<file path="config.mk">
export PLATFORM = asap7
export DESIGN_NAME = instr_fetch_unit_flat
export DESIGN_NICKNAME = d
export VERILOG_FILES = /design/src/rtl/instr_fetch_unit_pkg.sv /design/src/rtl/instr_fetch_unit_if.sv /design/src/rtl/instr_fetch_unit_pc_reg.sv /design/src/rtl/instr_fetch_unit.sv /design/src/flat_wrapper.sv
export SDC_FILE = /design/constraint.sdc
export NUM_CORES = 1
export LEC_CHECK = 0
export ABC_AREA = 1
export ABC_CLOCK_PERIOD_IN_PS = 758
export BUFFER_PORTS_ARGS = -buffer_cell BUFx4_ASAP7_75t_R
export CAP_MARGIN = 5
export CORE_MARGIN = 0.5
export CORE_UTILIZATION = 45
export CORNER = WC
export CTS_CLUSTER_SIZE = 20
export DETAILED_ROUTE_END_ITERATION = 8
export GPL_ROUTABILITY_DRIVEN = 0
export PLACE_DENSITY = 0.71
export SYNTH_ARGS = -nofsm -noshare
export SYNTH_HDL_FRONTEND = slang
export SYNTH_SLANG_ARGS = --single-unit
export TNS_END_PERCENT = 5
</file>
<file path="constraint.sdc">
# times in ps, capacitances in fF
create_clock -name clk -period 758 [get_ports clk]
set_input_delay 189.5 -clock clk [delete_from_list [all_inputs] [get_ports clk]]
set_output_delay 189.5 -clock clk [all_outputs]
set_load 2 [all_outputs]
</file>
<file path="src/rtl/instr_fetch_unit_pkg.sv">
// Shared fetch-side definitions: bus widths, PC step, bubble encoding and redirect select.
// Also used by the ID stage and the hazard unit.
package instr_fetch_unit_pkg;

  localparam int unsigned ARM_ADDR_W  = 32;
  localparam int unsigned ARM_INST_W  = 32;
  localparam int unsigned ARM_PC_STEP = 4;

  // A pipeline bubble is the all-zeros word.
  localparam logic [ARM_INST_W-1:0] ARM_NOP_INST = '0;

  typedef enum logic [1:0] {
    PC_SEQ    = 2'd0,
    PC_HOLD   = 2'd1,
    PC_BRANCH = 2'd2
  } pc_sel_e;

  // A branch takes priority over a stall. The stall is dropped in that case.
  function automatic pc_sel_e pc_select(input logic branch_taken, input logic freeze);
    pc_sel_e sel;
    if (branch_taken)  sel = PC_BRANCH;
    else if (freeze)   sel = PC_HOLD;
    else               sel = PC_SEQ;
    return sel;
  endfunction

endpackage

</file>
<file path="src/rtl/instr_fetch_unit_if.sv">
// Fetch-side bus: hazard/branch controls in, instruction memory port, IF/ID outputs.
interface instr_fetch_unit_if
  import instr_fetch_unit_pkg::*;
#(
  parameter int unsigned ADDR_W = ARM_ADDR_W,
  parameter int unsigned INST_W = ARM_INST_W
);

  logic              freeze;
  logic              branch_taken;
  logic [ADDR_W-1:0] branch_addr;
  logic [ADDR_W-1:0] imem_addr;
  logic [INST_W-1:0] imem_inst;
  logic [ADDR_W-1:0] if_pc;
  logic [INST_W-1:0] if_inst;
  logic              if_valid;

  modport master (
    input  freeze, branch_taken, branch_addr, imem_inst,
    output imem_addr, if_pc, if_inst, if_valid
  );

  modport slave (
    output freeze, branch_taken, branch_addr, imem_inst,
    input  imem_addr, if_pc, if_inst, if_valid
  );

endinterface

</file>
<file path="src/rtl/instr_fetch_unit_pc_reg.sv">
// Program counter register with asynchronous active-high reset to a fixed value.
// It also has a load enable: when load is low, the register holds its value.
module pc_reg #(
  parameter int unsigned      WIDTH     = 32,
  parameter logic [WIDTH-1:0] RESET_VAL = '0
) (
  input  logic             clk,
  input  logic             rst,
  input  logic             load,
  input  logic [WIDTH-1:0] d,
  output logic [WIDTH-1:0] q
);

  always_ff @(posedge clk or posedge rst) begin
    if (rst)       q <= RESET_VAL;
    else if (load) q <= d;
  end

endmodule

</file>
<file path="src/rtl/instr_fetch_unit.sv">
// Instruction fetch stage: owns the PC, drives the zero-latency instruction memory
// and captures the returned word into the IF/ID register (branch flush, stall hold).
module instr_fetch_unit
  import instr_fetch_unit_pkg::*;
#(
  parameter int unsigned       ADDR_W   = ARM_ADDR_W,
  parameter int unsigned       INST_W   = ARM_INST_W,
  parameter logic [ADDR_W-1:0] RESET_PC = '0,
  parameter int unsigned       PC_STEP  = ARM_PC_STEP
) (
  input logic                clk,
  input logic                rst,
  instr_fetch_unit_if.master bus
);

  localparam logic [ADDR_W-1:0] STEP       = ADDR_W'(PC_STEP);
  localparam logic [ADDR_W-1:0] ALIGN_MASK = ~ADDR_W'(3);

  pc_sel_e           sel;
  logic [ADDR_W-1:0] pc;
  logic [ADDR_W-1:0] pc_seq;
  logic [ADDR_W-1:0] pc_d;
  logic              pc_load;

  always_comb begin
    sel     = pc_select(bus.branch_taken, bus.freeze);
    pc_seq  = pc + STEP;
    pc_d    = pc_seq;
    pc_load = 1'b1;
    unique case (sel)
      // Branch targets are forced onto a word boundary.
      PC_BRANCH: pc_d    = bus.branch_addr & ALIGN_MASK;
      PC_HOLD:   pc_load = 1'b0;
      default:   pc_d    = pc_seq;
    endcase
  end

  pc_reg #(
    .WIDTH     (ADDR_W),
    .RESET_VAL (RESET_PC)
  ) u_pc_reg (
    .clk  (clk),
    .rst  (rst),
    .load (pc_load),
    .d    (pc_d),
    .q    (pc)
  );

  assign bus.imem_addr = pc;

  always_ff @(posedge clk or posedge rst) begin
    if (rst) begin
      bus.if_pc    <= '0;
      bus.if_inst  <= INST_W'(ARM_NOP_INST);
      bus.if_valid <= 1'b0;
    end else begin
      unique case (sel)
        PC_BRANCH: begin
          bus.if_pc    <= '0;
          bus.if_inst  <= INST_W'(ARM_NOP_INST);
          bus.if_valid <= 1'b0;
        end
        PC_HOLD: begin
          bus.if_pc    <= bus.if_pc;
          bus.if_inst  <= bus.if_inst;
          bus.if_valid <= bus.if_valid;
        end
        default: begin
          bus.if_pc    <= pc_seq;
          bus.if_inst  <= bus.imem_inst;
          bus.if_valid <= 1'b1;
        end
      endcase
    end
  end

endmodule

</file>
<file path="src/flat_wrapper.sv">
// flat-port wrapper written by rule: the top's interface ports become plain ports
module instr_fetch_unit_flat import instr_fetch_unit_pkg::*;
#(
  parameter int unsigned       ADDR_W   = ARM_ADDR_W,
  parameter int unsigned       INST_W   = ARM_INST_W,
  parameter logic [ADDR_W-1:0] RESET_PC = '0,
  parameter int unsigned       PC_STEP  = ARM_PC_STEP
)
  (clk, rst, bus_freeze, bus_branch_taken, bus_branch_addr, bus_imem_inst, bus_imem_addr, bus_if_pc, bus_if_inst, bus_if_valid);
  instr_fetch_unit_if #(.ADDR_W(ADDR_W), .INST_W(INST_W)) bus_i ();
  input logic clk;
  input logic rst;
  input wire logic [$bits(bus_i.freeze)-1:0] bus_freeze;
  input wire logic [$bits(bus_i.branch_taken)-1:0] bus_branch_taken;
  input wire logic [$bits(bus_i.branch_addr)-1:0] bus_branch_addr;
  input wire logic [$bits(bus_i.imem_inst)-1:0] bus_imem_inst;
  output wire logic [$bits(bus_i.imem_addr)-1:0] bus_imem_addr;
  output wire logic [$bits(bus_i.if_pc)-1:0] bus_if_pc;
  output wire logic [$bits(bus_i.if_inst)-1:0] bus_if_inst;
  output wire logic [$bits(bus_i.if_valid)-1:0] bus_if_valid;
  assign bus_i.freeze = bus_freeze;
  assign bus_i.branch_taken = bus_branch_taken;
  assign bus_i.branch_addr = bus_branch_addr;
  assign bus_i.imem_inst = bus_imem_inst;
  assign bus_imem_addr = bus_i.imem_addr;
  assign bus_if_pc = bus_i.if_pc;
  assign bus_if_inst = bus_i.if_inst;
  assign bus_if_valid = bus_i.if_valid;
  instr_fetch_unit #(.ADDR_W(ADDR_W), .INST_W(INST_W), .RESET_PC(RESET_PC), .PC_STEP(PC_STEP)) u_core (.clk(clk), .rst(rst), .bus(bus_i));
endmodule
</file>
Word level (Yosys, flattened, before mapping)
Index checks and enable logic that the tools add are counted.

Flip-flop bits (word level): 97. Input port bits: 68. Output and inout bits: 97. Logic and storage cells: 13.

Add/sub/neg operators: 1. Equal/unequal tests: 2. Mux-type cells: 6.

Operator list (count): $pmux 32 s2 (2); $add 32x3->32 const B (1); $mux 32 (1); $eq 2x1->1 const B (1); $eq 2x2->1 const B (1); $mux 2 (1); $pmux 1 s2 (1); $mux 1 (1).

Logic depth before layout (Yosys ltp)
Gate-level depths: netlist (run 1).

Depth in word-level cells: 4. Depth in mapped cells: 8. Depth with buffers taken out: 8.

By module
A second synthesis (run 1) with hierarchy kept.

Cell total of the unflattened synthesis: 659. Area total of the unflattened synthesis: 84.870 um^2.

By module, submodules not included: instr_fetch_unit (instances 1, cells an instance 522, area an instance 63.233 um^2, sequential area each 24.640 um^2); pc_reg (instances 1, cells an instance 137, area an instance 21.637 um^2, sequential area each 12.131 um^2).

Worst setup path before layout (run 1)
OpenSTA, ideal clock, no wires.

Kind: input to register. Start point: input bus_branch_taken. End point: register, netlist name u_core.bus.if_pc[21]. Library setup time: 38.1 ps. Data arrival time: 387.7 ps. Data required time: 719.9 ps. Setup slack: 332.1 ps. Stages on the path: 5. Buffers on the path: 2. Cells stage by stage: NOR2x1 > INVx1 > BUFx2 > BUFx3 > OAI21x1.

Word-level cells in the longest chain between the ends: 3. Elaborated cells between the ends (all ways): 4. Those cells by class: eq/ne: 2; mux: 2.

RTL lines: from (decl) (RTL line flat_wrapper.sv:14) `input wire logic [$bits(bus_i.branch_taken)-1:0] bus_branch_taken;`; $mux 2 * (RTL line instr_fetch_unit_pkg.sv:21) `if (branch_taken) sel = PC_BRANCH;`; $eq 2x1->1 or $eq 2x2->1 (tied branches) (RTL line instr_fetch_unit.sv:57) `unique case (sel)`; $pmux 32 s2 (RTL line instr_fetch_unit.sv:57).

Every way passes the cells marked *; elsewhere a longest branch is shown, timed or not. A chain may end at the register's enable or synchronous reset.

Final worst setup path (run 1)
Start point: register u_core.u_pc_reg.q[24]. End point: output bus_imem_addr[24].

RTL lines: from (decl) (RTL line instr_fetch_unit_pc_reg.sv:11) `output logic [WIDTH-1:0] q`; from (signal assigned) (RTL line instr_fetch_unit_pc_reg.sv:15) `if (rst) q <= RESET_VAL;`; from (signal assigned) (RTL line instr_fetch_unit_pc_reg.sv:16) `else if (load) q <= d;`; to (decl) (RTL line flat_wrapper.sv:17) `output wire logic [$bits(bus_i.imem_addr)-1:0] bus_imem_addr;`.

No word-level cell between the ends.

==> results of run 1 <==
==> final cells by class <==
cell class / instances / area [sq um] / area share
clock buffer: 11 / 1.30 / 0.0132
tap: 94 / 2.74 / 0.0279
clock inverter: 5 / 0.685 / 0.00698
timing repair buffer: 165 / 16.8 / 0.171
multi-input combinational: 288 / 32.2 / 0.327
inverter: 105 / 4.74 / 0.0482
tie: 96 / 4.20 / 0.0427
sequential: 94 / 35.6 / 0.363
==> power by group <==
group | switching, W | total [W] | internal, W | leakage, nW
combinational | 0.0000374 | 0.0000706 | 0.0000325 | 752
clock | 0.0000407 | 0.0000685 | 0.0000278 | 30.3
sequential | 0.00000720 | 0.0000975 | 0.0000901 | 199
==> metal layers <==
| metal | routed length (um) | vias up | share of wire | global-route usage |
|---|---|---|---|---|
| M4 | 159 | 98 | 0.099 | 0.0294 |
| M3 | 770 | 390 | 0.48 | 0.202 |
| M1 | - | 2030 | - | - |
| M7 | 0 | - | 0 | 0 |
| M6 | 0 | 0 | 0 | 0 |
| M5 | 66 | 0 | 0.041 | 0.0342 |
| M2 | 602 | 3048 | 0.38 | 0.246 |
==> registers in the layout (all words and copies together) (netlist names) <==
register,cells
u_core.bus.if_valid,1
u_core.bus.if_pc,31
u_core.u_pc_reg.q,30
u_core.bus.if_inst,32
==> metrics by stage <==
step | util | power (W) | hold WS (ps)
2_1_floorplan | - | 0.000143 | 79.7
3_3_place_gp | 0.593 | 0.000170 | 83.6
3_5_place_dp | 0.593 | 0.000171 | 83.1
4_1_cts | 0.605 | 0.000238 | 83.3
5_1_grt | 0.605 | 0.000245 | 86.3
6_report | 0.605 | 0.000237 | 83.1
==> placed cells by master (no fill, tap or decap), types with 2 or more instances in the layout <==
cell                     count
TIELOx1_ASAP7_75t_R          2
NAND2x1_ASAP7_75t_R         57
INVx5_ASAP7_75t_R            2
INVx1_ASAP7_75t_R           97
OAI21x1_ASAP7_75t_R         31
AOI21x1_ASAP7_75t_R          8
AO22x1_ASAP7_75t_R          35
OAI22x1_ASAP7_75t_R         12
AOI22x1_ASAP7_75t_R         23
NOR2x2_ASAP7_75t_R           4
INVx4_ASAP7_75t_R            2
AND3x1_ASAP7_75t_R           5
DFFASRHQNx1_ASAP7_75t_R     94
NAND3x1_ASAP7_75t_R          6
AO221x1_ASAP7_75t_R          3
NAND2x2_ASAP7_75t_R          4
BUFx4_ASAP7_75t_R          169
OR3x1_ASAP7_75t_R            3
AO21x1_ASAP7_75t_R          13
AND2x2_ASAP7_75t_R          21
NOR3x1_ASAP7_75t_R           7
BUFx3_ASAP7_75t_R            3
TIEHIx1_ASAP7_75t_R         94
XOR2x2_ASAP7_75t_R           9
INVx2_ASAP7_75t_R            7
NOR2x1_ASAP7_75t_R          46
==> kinds of logic (layout without fill, tap and decap cells) <==
kind of cell,after synthesis,count (layout),share of synthesized area
compound gates,126,126,0.214
xor+xnor,9,9,0.0194
buf+inv,129,286,0.0872
flops,94,94,0.479
other cells,2,96,0.00118
simple gates,153,153,0.199
==> worst paths after layout <==
check / startpoint / end / slack (ps) / depth (start not counted)
hold reg to reg: u_core.bus.if_pc[12] / u_core.bus.if_pc[12] / 83 / 1
setup / recovery: u_core.u_pc_reg.q[24] / bus_imem_addr[24] / 245 / 2
min in group asynchronous: rst / u_core.bus.if_inst[12] / 160 / 2
setup reg to reg: u_core.u_pc_reg.q[2] / u_core.bus.if_pc[14] / 320 / 7
hold / removal: u_core.bus.if_pc[12] / u_core.bus.if_pc[12] / 83 / 1
max in group asynchronous: rst / u_core.u_pc_reg.q[20] / 434 / 3
==> worst reg2reg max path: cells and delay by family, from the launching register on <==
family	cells	stage delay, ps
and+or+nand+nor	6	250
DFF	1	128
AOI/OAI and AO/OA	1	26
==> summary.md, run 1 <==
| Metric | Value |
|---|---|
| Library cell with the largest summed area after synthesis | `DFFASRHQNx1_ASAP7_75t_R` |
| Cells traversed along the worst timing path | `INVx1, BUFx4` |
| Buffer depth of the longest clock path | `2` |
| Number of search-and-repair iterations in the first detailed-routing pass | `5` |
| Worst Setup Slack, final | `between 200 and 250 ps` |
| Total gr overflow | `0` |
| Starting utilization of the core area | `0.458` |
| Top-Level Pins | `around 170` |
| Most frequent cell after synthesis | `INVx1_ASAP7_75t_R` |
| Fmax | `1.95 GHz` |
| Worst slack at placement | `190 ps` |
| Final critical delay including setup and external delays | `513 ps` |
| Ys async rst share | `1.00` |
| Post-route DRC | `0` |
| Pin count of the biggest net entering global routing | `83` |
| Iteration-0 DRC count of the detailed router | `137` |
| Final standard cell area without fillers | `98.2 sq um` |
| Synth top cells by count | `99 x INVx1_ASAP7_75t_R, 94 x DFFASRHQNx1_ASAP7_75t_R, 57 x NAND2x1_ASAP7_75t_R` |
| Max-cap check violation count | `0` |
| Largest stage delay, worst path | `128 ps` |
| RSZ-0062 raised after global routing | `no` |
| Max stage delay cell, worst path | `DFFASRHQNx1_ASAP7_75t_R` |
| Total inserted antenna cells | `0` |
| Non-filler cells in the finished layout | `approximately 860` |
| Final Routed Wirelength | `1600 um` |
| Via count of the first global-routing pass | `5283` |
| Cell types occupying the most area after synthesis | `DFFASRHQNx1_ASAP7_75t_R 48%, NAND2x1_ASAP7_75t_R 6.7%, AO22x1_ASAP7_75t_R 6.2%, INVx1_ASAP7_75t_R 5.8%, NOR2x1_ASAP7_75t_R 5.4%` |
| Crit share post-route | `0.676` |
| Tightest Hold Check Type | `reg -> reg` |
| Y dimension of the die | `13.9 um` |
| Cell count after synthesis | `513` |
| Final Hold Violating Endpoints | `0` |
| Post-Synthesis Cell Area | `74.4 sq um` |
| Cts hold-fix bufs | `0` |
| Top cell type's share of synthesized area | `0.479` |
| Fill cells | `slightly below 900` |
| Post-synthesis register bit count | `94` |
| Number of H-tree levels | `3` |
| Sum of negative setup slack | `0 ps` |
| Bufs and invs on worst path | `2` |
| IR Drop Worst-Case VDD | `0.000961 V` |
| Vias post-DR | `5566` |
| Highest fanout seen on the critical path | `4` |
| Outcome | `finished, final reports clean` |
| Warnings, synthesis | `1` |
| # Post-CTS Setup Buffers | `0` |
| Average wire per cell in the routed design | `between 1.5 and 2 um` |
| Number of placed instances with taps included | `842` |
| Width of the chip | `13.9 um` |
| Core footprint | `approximately 160 sq um` |
| Synthesized area per cell | `0.145 sq um` |
| Antenna-violating nets left | `0` |
| Proportion of synthesized chip area in sequential cells | `0.479` |
| Detailed Place HPWL | `1190 um` |
| Crit-path leading delay family | `flip-flops` |
| Power per cell area | `2410 nW/um^2` |
| Gates resized, CTS repair | `0` |
| Leak | `981 nW` |
| Global-route wire length before repair | `2580 um` |
| Synthesis-to-finish area growth | `32.1%` |
| Number of clock buffers inserted by TritonCTS | `9` |
| Number of endpoints failing setup at the final stage | `0` |
| Clock latency reported for the late side of the worst-skew pair | `98 ps` |
| Primary flip-flop cell chosen by synthesis mapping | `DFFASRHQNx1_ASAP7_75t_R` |
| Worst EP arrival | `about 320 ps` |
| Detailed-route vias per instance | `6.49` |
| Total track usage | `0.104` |
| Fraction of layout cells with a size suffix above 1 | `0.298` |
| CTS clock-pin slew for the worst setup and hold paths | `roughly 44 ps` |
| FP Rows | `47` |
| Type of destination of the critical path | `primary output` |
| Number of library cell types mapped by synthesis | `26` |
| Pin slew with the least headroom to its limit | `276 ps` |
| Placed Instance Area | `between 90 and 100 sq um` |
| Die footprint | `192 sq um` |
| Slew Limit Headroom | `0.137` |
| Worst setup path class | `reg -> out` |
| Clock Sinks | `between 90 and 100` |
| Number of buffers added on ports | `between 150 and 200` |
| Count of nets after finishing | `827` |
| Clock tree from TritonCTS | `done` |
| Cell chosen for the clock root | `BUFx4_ASAP7_75t_R` |
| Clk_skew | `8.50 ps` |
| Data required, critical path | `569 ps` |
| Pins Over Slew Limit | `0` |
| Worst setup SP type | `flip-flop` |
Power figures use the tool's default switching activity.
==> inputs of run 2 (changes only) <==
Settings changed: ABC_AREA 1 to 0, ABC_CLOCK_PERIOD_IN_PS 758 to 500.
Clock period 758 ps to 500 ps, I/O delays scaled along.
==> run 2 against run 1 <==
  * Die area increased by 0.19%
  * Clock power increased by 36%
  * Critical path type is now reg -> reg
  * Worst setup slack got worse by 240 ps
  * Non-clock buffer count increased by 34
  * Cell count increased by 5.5%
  * Hold slack got worse by 29 ps
  * Clock-buffer cell count increased by 2
  * Final area increased by 0.40%
  * Sequential share of layout area decreased by 0.14 points
  * Global-route usage increased by 0.11 points
  * Synthesized area increased by 0.19%
  * Sequential cell count unchanged
==> summary.md, run 2 <==
| Metric | Value |
|---|---|
| Top-Level Pins | `165` |
| Fraction of layout cells with a size suffix above 1 | `0.428` |
| Most frequent cells in the layout | `169 x BUFx4_ASAP7_75t_R, 97 x INVx1_ASAP7_75t_R, 94 x DFFASRHQNx1_ASAP7_75t_R, 94 x TIEHIx1_ASAP7_75t_R, 89 x AND2x2_ASAP7_75t_R` |
| Warnings, synthesis | `1` |
| Cell chosen for the clock root | `BUFx4_ASAP7_75t_R` |
| Antenna-violating nets left | `0` |
| Clock latency reported for the late side of the worst-skew pair | `95 ps` |
| Most frequent cell after synthesis | `INVx1_ASAP7_75t_R` |
| Number of H-tree levels | `3` |
| Synth top cells by count | `100 x INVx1_ASAP7_75t_R, 94 x DFFASRHQNx1_ASAP7_75t_R, 89 x AND2x2_ASAP7_75t_R` |
| Top cell type's share of synthesized area | `0.478` |
| Crit share post-route | `0.998` |
| Clock tree from TritonCTS | `done` |
| Number of endpoints failing setup at the final stage | `0` |
| Part of the power in combinational logic | `0.323` |
| Highest fanout seen on the critical path | `4` |
| Number of search-and-repair iterations in the first detailed-routing pass | `5` |
| Primary flip-flop cell chosen by synthesis mapping | `DFFASRHQNx1_ASAP7_75t_R` |
| Synthesis-to-finish area growth | `32.4%` |
| Buffer depth of the longest clock path | `2` |
| Die footprint | `192 sq um` |
| Start of the worst register-to-register path | `u_core.u_pc_reg.q[10]` |
| Final Core Density | `0.607` |
| Worst setup path class | `reg -> reg` |
| Max-cap check violation count | `0` |
| Via count of the first global-routing pass | `5595` |
| Final critical delay including setup and external delays | `499 ps` |
| Final Hold Violating Endpoints | `0` |
| Final standard cell area without fillers | `98.6 sq um` |
| Total gr overflow | `0` |
| Share of total power in sequential cells | `0.409` |
| Iteration-0 DRC count of the detailed router | `137` |
| Cts hold-fix bufs | `0` |
| Pins Over Slew Limit | `0` |
| Width of the chip | `13.9 um` |
| Clock Sinks | `94` |
| Pin slew with the least headroom to its limit | `153 ps` |
| Cells traversed along the worst timing path | `OR4x1, OR4x1, BUFx3, OR4x1, OR3x1, XNOR2x2, AO21x1` |
| Clk_skew | `7.49 ps` |
| Starting utilization of the core area | `0.459` |
| Cell seen most often among critical-path stages | `OR4x1_ASAP7_75t_R` |
| P_int | `0.000235 W` |
| CTS clock-pin slew for the worst setup and hold paths | `38 ps` |
| Number of placed instances with taps included | `888` |
| Path depth of the worst reg2reg path | `7` |
| Leak | `1110 nW` |
| Non-filler cells in the finished layout | `905` |
| Type of destination of the critical path | `flip-flop` |
| Core footprint | `between 150 and 200 sq um` |
| Register containing the most flip-flops in the final layout | `u_core.bus.if_inst` |
| Dominant combinational cell family by area after synthesis | `simple AND/OR/NAND/NOR gates` |
| Synthesized area per cell | `0.135 sq um` |
| Detailed Place HPWL | `between 1000 and 1500 um` |
| Flip-flop count of the largest register after layout | `32` |
| Placed Instance Area | `96.9 sq um` |
| Average wire per cell in the routed design | `1.79 um` |
| NetSw | `~0.00011 W` |
| Cell count after synthesis | `553` |
| XOR/XNOR share of the synthesized area | `0.0483` |
| Total inserted antenna cells | `0` |
| Worst slack at placement | `0.622 ps` |
| Detailed-route vias per instance | `6.34` |
| Proportion of synthesized chip area in sequential cells | `0.478` |
| Complex-gate fraction of the synthesized area | `0.164` |
| Post-route DRC | `0` |
| Most common cell after layout, fill and taps aside | `BUFx4_ASAP7_75t_R` |
| FP Rows | `47` |
| Power per cell area | `3520 nW/um^2` |
| Number of library cell types mapped by synthesis | `28` |
| Ys async rst share | `1.00` |
| Final Routed Wirelength | `approximately 1600 um` |
| Vias post-DR | `5742` |
| RSZ-0062 raised after global routing | `yes` |
| Outcome | `finished, final reports clean` |
| Adder-cell share of the synthesized area | `0` |
| Slew Limit Headroom | `0.522` |
| Worst setup SP type | `flip-flop` |
| Data required, critical path | `~570 ps` |
| End of the worst register-to-register path | `u_core.u_pc_reg.q[22]` |
| Worst Setup Slack, final | `1.06 ps` |
| Worst hold slack | `54.3 ps` |
| Fmax | `2.00 GHz` |
| Switching part of the total power | `0.321` |
| Biggest registers after layout | `u_core.bus.if_inst: 32 flops, u_core.bus.if_pc: 31 flops, u_core.u_pc_reg.q: 30 flops` |
| Largest stage delay, worst path | `roughly 98 ps` |
| R2R Setup Slk | `about 1.1 ps` |
| Clock network fraction of design power | `0.268` |
| Cell types occupying the most area after synthesis | `DFFASRHQNx1_ASAP7_75t_R 48%, AND2x2_ASAP7_75t_R 10%, AO21x1_ASAP7_75t_R 7.9%, INVx1_ASAP7_75t_R 5.9%, BUFx2_ASAP7_75t_R 4.5%` |
| Max stage delay cell, worst path | `DFFASRHQNx1_ASAP7_75t_R` |
| Number of buffers added on ports | `160` |
| Pin count of the biggest net entering global routing | `64` |
| Post-Synthesis Cell Area | `74.5 sq um` |
| Simple logic cell fraction of the synthesized area | `0.199` |
| Post-synthesis register bit count | `between 90 and 100` |
| Number of clock buffers inserted by TritonCTS | `9` |
| Tightest Hold Check Type | `in -> async` |
| Global-route wire length before repair | `2630 um` |
| Total track usage | `0.105` |
| Worst EP arrival | `564 ps` |
| Count of nets after finishing | `876` |
| Library cell with the largest summed area after synthesis | `DFFASRHQNx1_ASAP7_75t_R` |
| Y dimension of the die | `13.9 um` |
| IR Drop Worst-Case VDD | `0.00139 V` |
| Startpoint of the most critical setup path | `u_core.u_pc_reg.q[10]` |
run 2: changes by cell type in the layout (fill, tap and decap cells not counted), sizes merged, moves of 11 or more:
| cell | delta |
|---|---|
| AND2 | +68 |
| AO21 | +54 |
| NAND2 | -50 |
| NOR2 | -43 |
| BUF | +36 |
| AO22 | -25 |
| AOI22 | -23 |
| OR3 | +21 |
| XNOR2 | +20 |
| OAI21 | -18 |
| AO32 | +12 |
| OAI22 | -11 |
| OR2 | +11 |
run 2: power groups by stage:
stage	clock, W	sequential [W]	combinational [W]
2_1_floorplan	0	0.000147	0.0000702
3_3_place_gp	0	0.000145	0.000111
3_5_place_dp	0	0.000146	0.000112
4_1_cts	0.0000950	0.000142	0.000112
5_1_grt	0.000100	0.000143	0.000118
6_report	0.0000932	0.000142	0.000112
run 2: what timing repair did:
item                                    4_1_cts  5_1_grt
pin swaps                                     1        6
gates cloned                                  0        0
setup buffers                                 0        3
endpoints found under the setup margin        2        9
resized for setup                             0        1
run 2: area by class of cell:
cell class,instances,area (sq um)
fill,913,63.8
sequential,94,35.6
multi-input combinational,308,30.6
timing repair buffer,199,19.5
inverter,100,4.45
tie,96,4.20
tap,94,2.74
clock buffer,13,1.41
clock inverter,1,0.0729
run 2: kinds of logic (layout without fill, tap and decap cells):
logic type / after synthesis / after routing
simple gates: 167 / 167
buf+inv: 149 / 313
compound gates: 119 / 119
flops: 94 / 94
xor+xnor: 22 / 22
other cells: 2 / 96
run 2: worst max-delay path by stage:
stage,end,cells past startpoint
6_report,u_core.u_pc_reg.q[22],7
4_1_cts,u_core.u_pc_reg.q[28],7
5_1_grt,u_core.u_pc_reg.q[22],7
2_1_floorplan,u_core.bus.if_pc[31],7
3_3_place_gp,u_core.u_pc_reg.q[28],7
3_5_place_dp,u_core.bus.if_pc[29],7
run 2: layer usage:
layer,track usage,vias to the layer above,wire length [um]
M1,-,2146,-
M6,0,0,0
M3,0.211,358,800
M7,0,-,0
M5,0.0383,0,69
M4,0.0267,104,149
M2,0.242,3134,604
run 2: per-stage QoR:
stage / power (W) / TNS, ps
final: 0.000347 / 0
after global routing: 0.000360 / -19.3
after CTS: 0.000349 / 0
after detailed placement: 0.000257 / 0
after global placement: 0.000256 / 0
after floorplan: 0.000217 / -108
run 2: worst max-delay path: cells and delay by family, from the launching register on:
kind            cells  cell delay, ps
simple gates        4             261
xor+xnor            1              46
buf+inv             1              38
flops               1              98
compound gates      1              27
